==> config.mk <==
export PLATFORM = ihp-sg13g2
export DESIGN_NAME = mmc_cmd_engine
export DESIGN_NICKNAME = d
export VERILOG_FILES = /design/src/rtl/mmc_pkg.sv /design/src/rtl/mmc_crc7_ser.sv /design/src/rtl/mmc_cmd_engine.sv
export SDC_FILE = /design/constraint.sdc
export NUM_CORES = 1
export LEC_CHECK = 0
export ABC_AREA = 1
export BUFFER_PORTS_ARGS = -buffer_cell sg13g2_buf_2
export CORE_MARGIN = 35
export CORE_UTILIZATION = 56
export CTS_CLUSTER_DIAMETER = 40
export CTS_CLUSTER_SIZE = 7
export DETAILED_ROUTE_END_ITERATION = 10
export PLACE_DENSITY = 0.81
export SLEW_MARGIN = 0
export SYNTH_ARGS = -nofsm -noshare
export SYNTH_HDL_FRONTEND = slang
export SYNTH_SLANG_ARGS = --single-unit
==> constraint.sdc <==
create_clock -name wb_clk_i -period 1.7 [get_ports wb_clk_i]
set_input_delay 0 -clock wb_clk_i [delete_from_list [all_inputs] [get_ports wb_clk_i]]
set_output_delay 0 -clock wb_clk_i [all_outputs]
set_load 0.01 [all_outputs]
==> src/rtl/mmc_pkg.sv <==
// rtl/mmc_pkg.sv - shared state encoding and frame constants for the MMC command engine
package mmc_pkg;

    typedef enum logic [2:0] {
        ST_IDLE = 3'd0,
        ST_TX   = 3'd1,
        ST_WAIT = 3'd2,
        ST_RX   = 3'd3,
        ST_FIN  = 3'd4
    } mmc_state_t;

    localparam logic [6:0] CRC7_POLY   = 7'h09;
    localparam int         FRAME_LEN   = 48;
    localparam int         RSP_W       = 38;
    localparam logic [5:0] LAST_BIT    = 6'(FRAME_LEN - 1);
    // The response start bit is consumed while waiting, so reception counts one bit fewer.
    localparam logic [5:0] RX_LAST_BIT = 6'(FRAME_LEN - 2);

endpackage

==> src/rtl/mmc_crc7_ser.sv <==
// rtl/mmc_crc7_ser.sv - bit-serial CRC7 (x^7+x^3+1) with synchronous clear and enable
module mmc_crc7_ser
    import mmc_pkg::*;
(
    input  logic       wb_clk_i,
    input  logic       wb_rst_n_i,
    input  logic       clr,
    input  logic       en,
    input  logic       din,
    output logic [6:0] crc
);

    logic fb;

    assign fb = din ^ crc[6];

    always_ff @(posedge wb_clk_i or negedge wb_rst_n_i) begin
        if (!wb_rst_n_i) begin
            crc <= '0;
        end else if (clr) begin
            crc <= '0;
        end else if (en) begin
            crc <= {crc[5:0], 1'b0} ^ (fb ? CRC7_POLY : 7'h00);
        end
    end

endmodule

==> src/rtl/mmc_cmd_engine.sv <==
// rtl/mmc_cmd_engine.sv - autonomous MMC CMD-line engine: sends a 48-bit command, optionally captures the response
// Optional response CRC7/end-bit checker: define MMC_CMD_RSP_CRC_EN.
module mmc_cmd_engine
    import mmc_pkg::*;
#(
    parameter int RSP_TIMEOUT = 64
) (
    input  logic             wb_clk_i,
    input  logic             wb_rst_n_i,
    input  logic             start,
    input  logic [5:0]       cmd_idx,
    input  logic [31:0]      cmd_arg,
    input  logic             rsp_en,
    output logic             busy,
    output logic             done,
    output logic             timeout,
    output logic             crc_err,
    output logic [RSP_W-1:0] rsp,
    output logic             clk_tick,
    input  logic             clk_done,
    output logic             mmc_cmd_o,
    output logic             mmc_cmd_oe,
    input  logic             mmc_cmd_i
);

    localparam logic [7:0] WAIT_LAST = 8'(RSP_TIMEOUT - 1);

    mmc_state_t  state, state_nx;
    logic [39:0] frame;
    logic        rsp_en_q;
    logic [5:0]  cnt;
    logic [7:0]  wcnt;
    logic        waiting;
    logic [45:0] rx_sr;
    logic [6:0]  tx_crc;
    logic [47:0] tx_word;
    logic        accept;
    logic        in_slot;
    logic        bit_done;
    logic        tx_crc_en;

    assign accept    = (state == ST_IDLE) && start;
    assign in_slot   = (state == ST_TX) || (state == ST_WAIT) || (state == ST_RX);
    // waiting marks the single outstanding tick; a clk_done without one is stale.
    assign bit_done  = in_slot && waiting && clk_done;
    assign tx_word   = {frame, tx_crc, 1'b1};
    assign tx_crc_en = bit_done && (state == ST_TX) && (cnt >= 6'd8);
    assign rsp       = rx_sr[45:8];

    always_ff @(posedge wb_clk_i or negedge wb_rst_n_i) begin
        if (!wb_rst_n_i) begin
            state <= ST_IDLE;
        end else begin
            state <= state_nx;
        end
    end

    always_comb begin
        state_nx   = state;
        busy       = (state != ST_IDLE);
        done       = 1'b0;
        clk_tick   = in_slot && !waiting;
        mmc_cmd_oe = 1'b0;
        mmc_cmd_o  = 1'b1;
        case (state)
            ST_IDLE: begin
                if (start) state_nx = ST_TX;
            end
            ST_TX: begin
                mmc_cmd_oe = 1'b1;
                mmc_cmd_o  = tx_word[cnt];
                if (bit_done && (cnt == 6'd0)) state_nx = rsp_en_q ? ST_WAIT : ST_FIN;
            end
            ST_WAIT: begin
                if (bit_done) begin
                    if (!mmc_cmd_i) begin
                        state_nx = ST_RX;
                    end else if (wcnt == WAIT_LAST) begin
                        state_nx = ST_FIN;
                    end
                end
            end
            ST_RX: begin
                if (bit_done && (cnt == 6'd0)) state_nx = ST_FIN;
            end
            ST_FIN: begin
                done     = 1'b1;
                state_nx = ST_IDLE;
            end
            default: state_nx = ST_IDLE;
        endcase
    end

    always_ff @(posedge wb_clk_i or negedge wb_rst_n_i) begin
        if (!wb_rst_n_i) begin
            frame    <= '0;
            rsp_en_q <= 1'b0;
            cnt      <= '0;
            wcnt     <= '0;
            waiting  <= 1'b0;
            rx_sr    <= '0;
            timeout  <= 1'b0;
        end else if (accept) begin
            frame    <= {2'b01, cmd_idx, cmd_arg};
            rsp_en_q <= rsp_en;
            cnt      <= LAST_BIT;
            wcnt     <= '0;
            waiting  <= 1'b0;
            rx_sr    <= '0;
            timeout  <= 1'b0;
        end else if (in_slot) begin
            if (clk_tick) waiting <= 1'b1;
            if (bit_done) begin
                waiting <= 1'b0;
                case (state)
                    ST_WAIT: begin
                        if (!mmc_cmd_i) begin
                            cnt <= RX_LAST_BIT;
                        end else begin
                            wcnt <= wcnt + 8'd1;
                            if (wcnt == WAIT_LAST) timeout <= 1'b1;
                        end
                    end
                    ST_RX: begin
                        rx_sr <= {rx_sr[44:0], mmc_cmd_i};
                        cnt   <= cnt - 6'd1;
                    end
                    default: cnt <= cnt - 6'd1;
                endcase
            end
        end else begin
            waiting <= 1'b0;
        end
    end

    mmc_crc7_ser u_tx_crc (
        .wb_clk_i   (wb_clk_i),
        .wb_rst_n_i (wb_rst_n_i),
        .clr        (accept),
        .en         (tx_crc_en),
        .din        (mmc_cmd_o),
        .crc        (tx_crc)
    );

`ifdef MMC_CMD_RSP_CRC_EN
    logic [6:0] rx_crc;
    logic       rx_crc_en;

    // Covers the start bit (seen while waiting) plus transmit bit and the 38 payload bits.
    assign rx_crc_en = bit_done && (((state == ST_WAIT) && !mmc_cmd_i) ||
                                    ((state == ST_RX) && (cnt >= 6'd8)));

    mmc_crc7_ser u_rx_crc (
        .wb_clk_i   (wb_clk_i),
        .wb_rst_n_i (wb_rst_n_i),
        .clr        (accept),
        .en         (rx_crc_en),
        .din        (mmc_cmd_i),
        .crc        (rx_crc)
    );

    // On the end bit, rx_sr[6:0] already holds the received CRC7.
    always_ff @(posedge wb_clk_i or negedge wb_rst_n_i) begin
        if (!wb_rst_n_i) begin
            crc_err <= 1'b0;
        end else if (accept) begin
            crc_err <= 1'b0;
        end else if ((state == ST_RX) && bit_done && (cnt == 6'd0)) begin
            crc_err <= (rx_crc != rx_sr[6:0]) || !mmc_cmd_i;
        end
    end
`else
    assign crc_err = 1'b0;
`endif

endmodule
* Word level (Yosys, flattened, before mapping)
Cells that the tools add are included.
** Storage, ports and cells
- Output and inout bits :: 45
- Register bits after elaboration :: 112
** Cells by class
- Bitwise operators :: 2
- Order comparisons :: 2
- Equality and inequality tests :: 12
- Add/subtract/negate cells :: 2
- Muxes and demuxes :: 40
- Reductions and logical operators :: 25
** Operator list (count)
- $mux 46 :: 4
- $mux 8 :: 5
- $mux 6 :: 5
- $mux 3 :: 7
- $mux 1 :: 14
- $mux 7 :: 2
- $reduce_bool 2->1 :: 7
- $pmux 3 s4 :: 1
- $reduce_and 5->1 :: 2
- $add 8x1->8 const B :: 1
- $eq 8x6->1 const B :: 1
- $logic_and 1x1->1 :: 7
- $lt 6x7->1 const B :: 1
- $xor 7x7->7 :: 1
- $bmux 1 s6 :: 1
- $eq 3x2->1 const B :: 2
- $ge 6x4->1 const B :: 1
- $logic_not 6->1 :: 1
- $reduce_and 3->1 :: 2
- $sub 6x1->6 const B :: 1
- $mux 4 :: 1
- $ne 2x1->1 const B :: 2
- $ne 2x2->1 const B :: 2
- $ne 4x3->1 const B :: 1
- other kinds (10) :: 11

* Longest topological paths before layout
Gate-level depths: netlist of the first run.
- Word-level depth :: 9
- Mapped depth :: 17

* Hierarchy
From an unflattened synthesis of the first run, not the netlist that was laid out.
** Unflattened totals
- Cells, all modules :: 614
- Area total of the unflattened synthesis :: 9912.0 µm²
** By module, submodules not included
- mmc_cmd_engine :: cells an instance 578, seq. area each 5143.8 µm², times used 1, area each 9347.7 µm²
- mmc_crc7_ser :: cells an instance 36, seq. area each 342.9 µm², times used 1, area each 564.3 µm²

* Least setup slack after synthesis of the first run
Ideal clock, no wire load.
- Path kind :: flip-flop to flip-flop
- From :: reg state[0]
- To :: reg wcnt[7]
- Path buffers :: 1
- Arrival time :: 1096 ps
- Required time :: 1578 ps
- Period minus slack after synthesis :: 1218 ps
- Stages on the path, launching flop included :: 13
- Path slack :: 482 ps
- Setup time :: 122 ps
- Cells stage by stage :: dfrbpq_1 nor2_2 nor2_2 nand3_1 buf_4 nor2_2 inv_2 nor2_2 nand2_2 nor2_2 and3_2 o21ai_1 a21oi_2
** On the way
- Longest elaborated chain between the ends :: 7
** Ends and longest elaborated chain
- start, declared :: RTL line mmc_cmd_engine.sv:28 : mmc_state_t state, state_nx;
- start signal, assigned :: RTL line mmc_cmd_engine.sv:54 : state <= state_nx;
- $eq 3x1->1 / $eq 3x2->1 (equally long branches) :: RTL line mmc_cmd_engine.sv:43, mmc_cmd_engine.sv:115
- $logic_or 1x1->1 (2 in a row) :: RTL line mmc_cmd_engine.sv:43 : assign in_slot = (state == ST_TX) || (state == ST_WAIT) || (state == ST_RX);
- $logic_and 1x1->1 (2 in a row) :: RTL line mmc_cmd_engine.sv:45 : assign bit_done = in_slot && waiting && clk_done;
- $reduce_bool 2->1 (no source line)
- $reduce_and 4->1 (no source line)
- end signal, assigned :: RTL line mmc_cmd_engine.sv:120 : wcnt <= wcnt + 8'd1;
- end, declared :: RTL line mmc_cmd_engine.sv:32 : logic [7:0] wcnt;
Parallel ways exist; a longest one is shown, timed or not.
A chain may end at the register's enable or synchronous reset.

* Worst setup path after layout of the first run
- From :: reg cnt[0]
- To :: out mmc_cmd_o
** On the way
- Longest elaborated chain between the ends :: 3
** Ends and longest elaborated chain
- start, declared :: RTL line mmc_cmd_engine.sv:31 : logic [5:0] cnt;
- start signal, assigned :: RTL line mmc_cmd_engine.sv:126 : cnt <= cnt - 6'd1;
- start signal, assigned :: RTL line mmc_cmd_engine.sv:128 : default: cnt <= cnt - 6'd1;
- $bmux 1 s6 :: RTL line mmc_cmd_engine.sv:71 : mmc_cmd_o = tx_word[cnt];
- $mux 1 (not written as such) :: RTL line mmc_cmd_engine.sv:71
- $mux 1 :: RTL line mmc_cmd_engine.sv:65 : case (state)
- end, declared :: RTL line mmc_cmd_engine.sv:21 : output logic mmc_cmd_o,
No other way between the ends. The select of a mux whose other input is x is not followed.

==> results of run 1 <==
[cells in the final DEF, fill, tap and decap left out, drive strengths merged, types with 11 or more instances in the layout]
cell,instances
buf,164
dfrbpq,112
inv,89
o21ai,77
nand2,72
nand3,66
dlygate4sd3,42
nor2,30
mux2,29
a21oi,27
nor3,12
nand2b,11
nor2b,11
[timing repair]
action | in CTS | in global routing
endpoints found under the setup margin | 0 | 1
hold endpoints to repair | 47 | 0
hold buffers | 42 | 0
resized for setup | 0 | 3
[stage by stage]
stage               hold slack [ns]  setup WS, ns
floorplan                   0.09701        0.4824
global placement             0.1671        0.2932
detailed placement           0.1689        0.2162
CTS                         0.06520       0.09690
global route                0.09156      0.002053
finish                      0.07364        0.1416
[worst max-delay path, stage by stage (launching register included)]
cell and delay [ns]:
dfrbpq_1 0.24, buf_1 0.18, buf_2 0.16, a21oi_1 0.08, nand2_1 0.04, nand3_1 0.09, nand3_1 0.07, nand2_1 0.07
a21oi_2 0.10, nand2_2 0.09, buf_2 0.10
[flip-flops by register name, summed over array words and instances, names as in the netlist]
signal	count
state	3
u_tx_crc.crc	7
timeout	1
wcnt	8
frame	39
rsp_en_q	1
cnt	6
rx_sr	46
waiting	1
[cell families (layout without fill, tap and decap cells)]
| logic type | Yosys count | after routing |
|---|---|---|
| buffers and inverters | 158 | 295 |
| AOI/OAI and AO/OA | 110 | 110 |
| DFF | 112 | 112 |
| muxes | 29 | 29 |
| xor gates and xnor gates | 1 | 1 |
| other | 1 | 1 |
| and+or+nand+nor | 204 | 204 |
[routing by layer]
layer   part of all wire  wire (µm)  global-route usage
Metal5          0.000051          1                   0
Metal3              0.44       8625             0.09865
Metal2              0.53      10460              0.1597
Metal4             0.028        554           0.0008344
[power groups by stage]
stage                     clock [mW]  sequential (mW)  combinational, mW
after floorplan                    0             4.57               1.47
after global placement             0             4.67               1.82
after detailed placement           0             4.68               1.90
after CTS                       1.31             4.65               1.96
after global routing            1.39             4.69               2.20
final                           1.29             4.65               2.00
[cell usage after synthesis (3+ instances only)]
cell type  count
nor2_1        20
nand3_1       66
dfrbpq_1     112
buf_4          3
inv_1         80
inv_4          3
nor2_2        10
nor2b_1       11
mux2_1        29
a21oi_2        3
buf_1         46
nand2_2        5
a21oi_1       24
buf_2         18
inv_2          6
nor3_1        12
o21ai_1       77
nand2_1       67
nand2b_1      11
[cell type report]
type                       count  area share
clock buffer                  17     0.03370
timing repair buffer         189      0.1658
inverter                      89     0.04399
multi-input combinational    344      0.2841
sequential                   112      0.4718
tie                            1   0.0006240
[final timing paths]
| check | from | to | slack (ns) | depth (start not counted) |
|---|---|---|---|---|
| worst max-delay path | cnt[0] | mmc_cmd_o | 0.14 | 10 |
| worst max register to register | state[1] | frame[1] | 0.20 | 7 |
| worst min-delay path | clk_done | u_tx_crc.crc[4] | 0.07 | 5 |
| min in group asynchronous | wb_rst_n_i | rx_sr[24] | 0.30 | 2 |
| max in group asynchronous | wb_rst_n_i | frame[29] | 0.81 | 5 |
| worst min register to register | frame[38] | frame[38] | 0.29 | 1 |
==> flow_metrics.py, run 1 <==
metrics = {
    "setup_path": {
        "worstPathArrival_ns": 1.56,
        "crit_required_ns": 1.70,
        "critPathKind": "reg2out",
        "critPathMaxFanout": 8,
        "cp-end-kind": "output pin",
        "start_kind": "flop",
    },
    "yosys": {
        "synth_mux_area_frac": 0.05316,
        "synthCells": 615,
        "synth_cell_types": 27,
        "synth_comb_area_leader": "simple AND/OR/NAND/NOR gates",
        "synth-seq-cells": 112,
        "yosysWarnings": 1,
        "synthSimpleGateAreaFrac": 0.1745,
        "syn_avg_cell_area_um2": 16.09,
        "yosysSeqAreaShare": 0.5544,
        "synth_area_um2": 9898,
        "synth_xor_area_frac": 0.001467,
        "synth_nets": 659,
        "yosys-top-cells-area": "dfrbpq_1 55%, o21ai_1 7.1%, nand3_1 6.0%, mux2_1 5.3%, nand2_1 4.9%",
        "yosysTopAreaCell": "dfrbpq_1",
        "synth_ff_type": "dfrbpq_1",
        "synth_top_area_frac": 0.5544,
        "synth_compound_area_frac": 0.1047,
    },
    "cells_and_area": {
        "diodes": 0,
        "final_util": 0.6831,
        "final_area_um2": 11630,
        "num-nets-final": 798,
        "post_layout_nonfiller_instances": 752,
        "fillers": 785,
        "multi_input_area_um2": 3304,
        "drive_above_1_share": 0.1848,
        "syn_to_final_growth_pct": 17.51,
        "seq_area_um2": 5487,
    },
    "routing": {
        "postRouteAntennaNets": 0,
        "wl_per_cell_um": 26.13,
        "via_count": 4437,
        "routed_wl_um": 19650,
        "drt-pass1-iter-count": 4,
        "drc": 0,
        "drt_iter0_markers": 263,
        "viasPerCell": 5.900,
    },
    "clock_network": {
        "clock-root-buffer": "buf_4",
        "cts.htree.levels": 4,
        "cts.sinks": 112,
        "clk_transition_reported_paths_ns": 0.04,
        "clk_latency_ns": 0.33,
        "clockBufferDepth": 2,
        "postCtsSetupRepairBufs": 0,
        "cts_tree": "built",
        "numCtsBuffers": 17,
    },
    "sta": {
        "finalCriticalPeriod_ns": 1.558,
        "finalHoldViolCount": 0,
        "fin_skew_ns": 0.002741,
        "rsz0062_at_grt": "no",
        "tns_ns": 0,
        "tightest_slew_ns": 0.2569,
        "drv_fanout": 1,
        "fin_crit_sh": 0.9167,
        "fmax_mhz": 641.7,
        "setup_violations": 0,
        "maxSlewHeadroom": 0.8976,
        "slew_viol_final": 0,
    },
    "floorplan": {
        "floorplan.tapcells": 0,
        "fp.dieW_um": 202.9,
        "dieArea_um2": 41190,
        "initial_utilization": 0.5813,
        "chipHeight_um": 202.9,
        "coreArea_um2": 17030,
        "ios": 89,
        "num_rows": 34,
    },
    "power_and_ir_drop": {
        "p_leak_nw": 418.8,
        "finalPower_mw": 7.934,
        "power_density_nw_per_um2": 682.2,
        "swShare": 0.2495,
        "switchingPower_mw": 1.980,
        "cell_internal_pwr_mw": 5.954,
        "p_comb_frac": 0.252,
        "clockPowerShare": 0.162,
        "peakVddDrop_v": 0.008926,
        "pwr-share-seq": 0.586,
    },
    "grt": {
        "grt_pass1_wl_um": 30550,
        "grt_antenna_before_repair": 0,
        "overflow": 0,
        "grt_use_total": 0.06319,
        "grt_max_degree": 17,
        "grt_pass1_vias": 4537,
    },
    "status": {
        "failed_checks": "fanout limit",
        "status": "finished with violations",
    },
    "placed_design": {
        "dp_hpwl_um": 15170,
        "io_buffers": 87,
        "post-place-cells": 693,
        "post_dp_cell_area_um2": 10550,
        "place_congestion": 0.5267,
    },
    "min_path": {
        "min_path_type": "in2reg",
    },
    "run": {
        "max_cap_violations": 0,
    },
}
Power figures use the tool's default switching activity.
==> run 2: changes to the inputs <==
--- a/constraint.sdc
+++ b/constraint.sdc
@@ -3,2 +3,2 @@
 set_output_delay 0 -clock wb_clk_i [all_outputs]
-set_load 0.01 [all_outputs]
+set_load 0.05 [all_outputs]
==> run 2 against run 1 <==
  * The flow still finishes with violations (fanout limit)
  * Sequential cell count is the same
  * Utilization about the same
  * Maximum frequency is 0.20% higher
  * Critical path depth is the same
  * Via count down 0.38%
  * Sequential share of layout area barely moved
  * Worst hold slack improved by 0.0039 ns
  * Clock skew barely moved
  * Setup slack improved by 0.0031 ns
  * Critical path type unchanged
  * Clock power barely moved
  * Wire length is 0.13% higher
  * First-iteration DRC count up 6.1%
  * Critical endpoint unchanged
==> flow_metrics.py, run 2 (synthesis results as in run 1) <==
metrics = {
    "clock_network": {
        "clock-root-buffer": "buf_4",
        "clk_latency_ns": 0.33,
        "numCtsBuffers": 17,
        "clockBufferDepth": 2,
        "cts.htree.levels": 4,
        "clk_transition_reported_paths_ns": 0.04,
        "cts_tree": "built",
        "postCtsSetupRepairBufs": 0,
        "cts.sinks": 112,
    },
    "sta": {
        "fin_crit_sh": 0.9149,
        "finalCriticalPeriod_ns": 1.555,
        "setup_violations": 0,
        "fin_skew_ns": 0.002422,
        "finalHoldViolCount": 0,
        "rsz0062_at_grt": "no",
        "tightest_slew_ns": 0.2596,
        "slew_viol_final": 0,
        "whs_ns": 0.07758,
        "maxSlewHeadroom": 0.8964,
        "drv_fanout": 1,
        "fmax_mhz": 642.9,
        "tns_ns": 0,
    },
    "min_path": {
        "hold_path_depth": 5,
        "min_path_type": "in2reg",
        "hp-start": "clk_done",
        "hold_end": "u_tx_crc.crc[4]",
    },
    "cells_and_area": {
        "final_common_cell": "dfrbpq_1",
        "num-nets-final": 798,
        "top_regs": "rx_sr (46), frame (39), wcnt (8)",
        "largest_reg_flops": 46,
        "drive_above_1_share": 0.1888,
        "top_register": "rx_sr",
        "final_util": 0.6834,
        "syn_to_final_growth_pct": 17.56,
        "post_layout_nonfiller_instances": 752,
        "final_area_um2": 11640,
        "final_cell_mix": "112 x dfrbpq_1, 96 x buf_2, 80 x inv_1",
        "diodes": 0,
    },
    "setup_path": {
        "cp_slowest_stage_delay_ns": 0.24,
        "crit_required_ns": 1.70,
        "worstPathArrival_ns": 1.56,
        "cp-end-kind": "output pin",
        "timing.reg2reg.setup_slack_ns": 0.19,
        "path_cells": "buf_2, buf_2, a21oi_1, nand2_1, nand3_1, nand3_1, nand2_1, a21oi_2, nand2_2, buf_2",
        "start_kind": "flop",
        "critPathKind": "reg2out",
        "critPathMaxFanout": 8,
        "r2r_cells": 7,
        "path_common_cell": "buf_2",
        "r2r_end": "frame[1]",
        "r2r-start": "state[1]",
        "crit_path_top_delay_cell": "dfrbpq_1",
    },
    "placed_design": {
        "place_congestion": 0.5267,
        "io_buffers": 87,
        "post-place-cells": 693,
        "post_dp_cell_area_um2": 10550,
        "dp_hpwl_um": 15170,
    },
    "status": {
        "failed_checks": "fanout limit",
        "status": "finished with violations",
    },
    "run": {
        "max_cap_violations": 0,
    },
    "routing": {
        "wl_per_cell_um": 26.16,
        "drc": 0,
        "viasPerCell": 5.878,
        "postRouteAntennaNets": 0,
        "routed_wl_um": 19670,
        "drt_iter0_markers": 279,
        "drt-pass1-iter-count": 4,
        "via_count": 4420,
    },
    "grt": {
        "grt_pass1_vias": 4537,
        "grt_use_total": 0.06319,
        "grt_max_degree": 17,
        "grt_antenna_before_repair": 0,
        "grt_pass1_wl_um": 30550,
        "overflow": 0,
    },
    "power_and_ir_drop": {
        "power_density_nw_per_um2": 691.6,
        "p_leak_nw": 419.0,
        "peakVddDrop_v": 0.008932,
    },
    "floorplan": {
        "coreArea_um2": 17030,
        "chipHeight_um": 202.9,
        "floorplan.tapcells": 0,
        "ios": 89,
        "initial_utilization": 0.5813,
        "fp.dieW_um": 202.9,
        "num_rows": 34,
        "dieArea_um2": 41190,
    },
}
[run 2: worst max-delay path, delay by kind of cell (launching register included)]
| family | cells | cell delay (ns) |
|---|---|---|
| AOI/OAI and AO/OA | 2 | 0.18 |
| DFF | 1 | 0.24 |
| buffers and inverters | 3 | 0.45 |
| and+or+nand+nor | 5 | 0.36 |
[run 2: power breakdown]
part	switching, mW	internal, mW	total (mW)
clock	0.574	0.710	1.28
sequential	0.261	4.39	4.65
combinational	1.25	0.863	2.11
total	2.09	5.96	8.05
[run 2: area by class of cell]
cell class | count | area, µm²
multi-input cells | 344 | 3304
fillers | 783 | 5391
inverters | 89 | 511.7
flip-flops and latches | 112 | 5487
clock buffers | 17 | 391.9
tie cells | 1 | 7.258
repair buffers | 189 | 1934
[run 2: worst max-delay path by stage]
| stage | cells after the start | startpoint | end | slack [ns] |
|---|---|---|---|---|
| after floorplan | 7 | state[0] | frame[16] | 0.33 |
| after global placement | 7 | state[0] | frame[3] | 0.29 |
| after detailed placement | 12 | cnt[0] | u_tx_crc.crc[3] | 0.22 |
| after CTS | 10 | cnt[0] | mmc_cmd_o | 0.04 |
| after global routing | 11 | cnt[0] | mmc_cmd_o | 0.0009 |
| final | 10 | cnt[0] | mmc_cmd_o | 0.14 |
[run 2: what timing repair did]
action | 4_1_cts | 5_1_grt
resized for setup | 0 | 6
endpoints found under the hold margin | 47 | 0
endpoints found under the setup margin | 0 | 1
hold buffers | 42 | 0
[run 2: per-stage QoR]
| step | worst slack, ns | total power, mW |
|---|---|---|
| 6_report | 0.1446 | 8.047 |
| 2_1_floorplan | 0.3293 | 6.151 |
| 5_1_grt | 0.0008851 | 8.409 |
| 3_5_place_dp | 0.2162 | 6.696 |
| 3_3_place_gp | 0.2932 | 6.602 |
| 4_1_cts | 0.04474 | 8.036 |
[run 2: per-layer routing]
| layer | wire (µm) | GRT usage | part of all wire |
|---|---|---|---|
| Metal4 | 582 | 0.0008344 | 0.030 |
| Metal2 | 10480 | 0.1597 | 0.53 |
| Metal3 | 8585 | 0.09865 | 0.44 |
| Metal5 | 28 | 0 | 0.0014 |
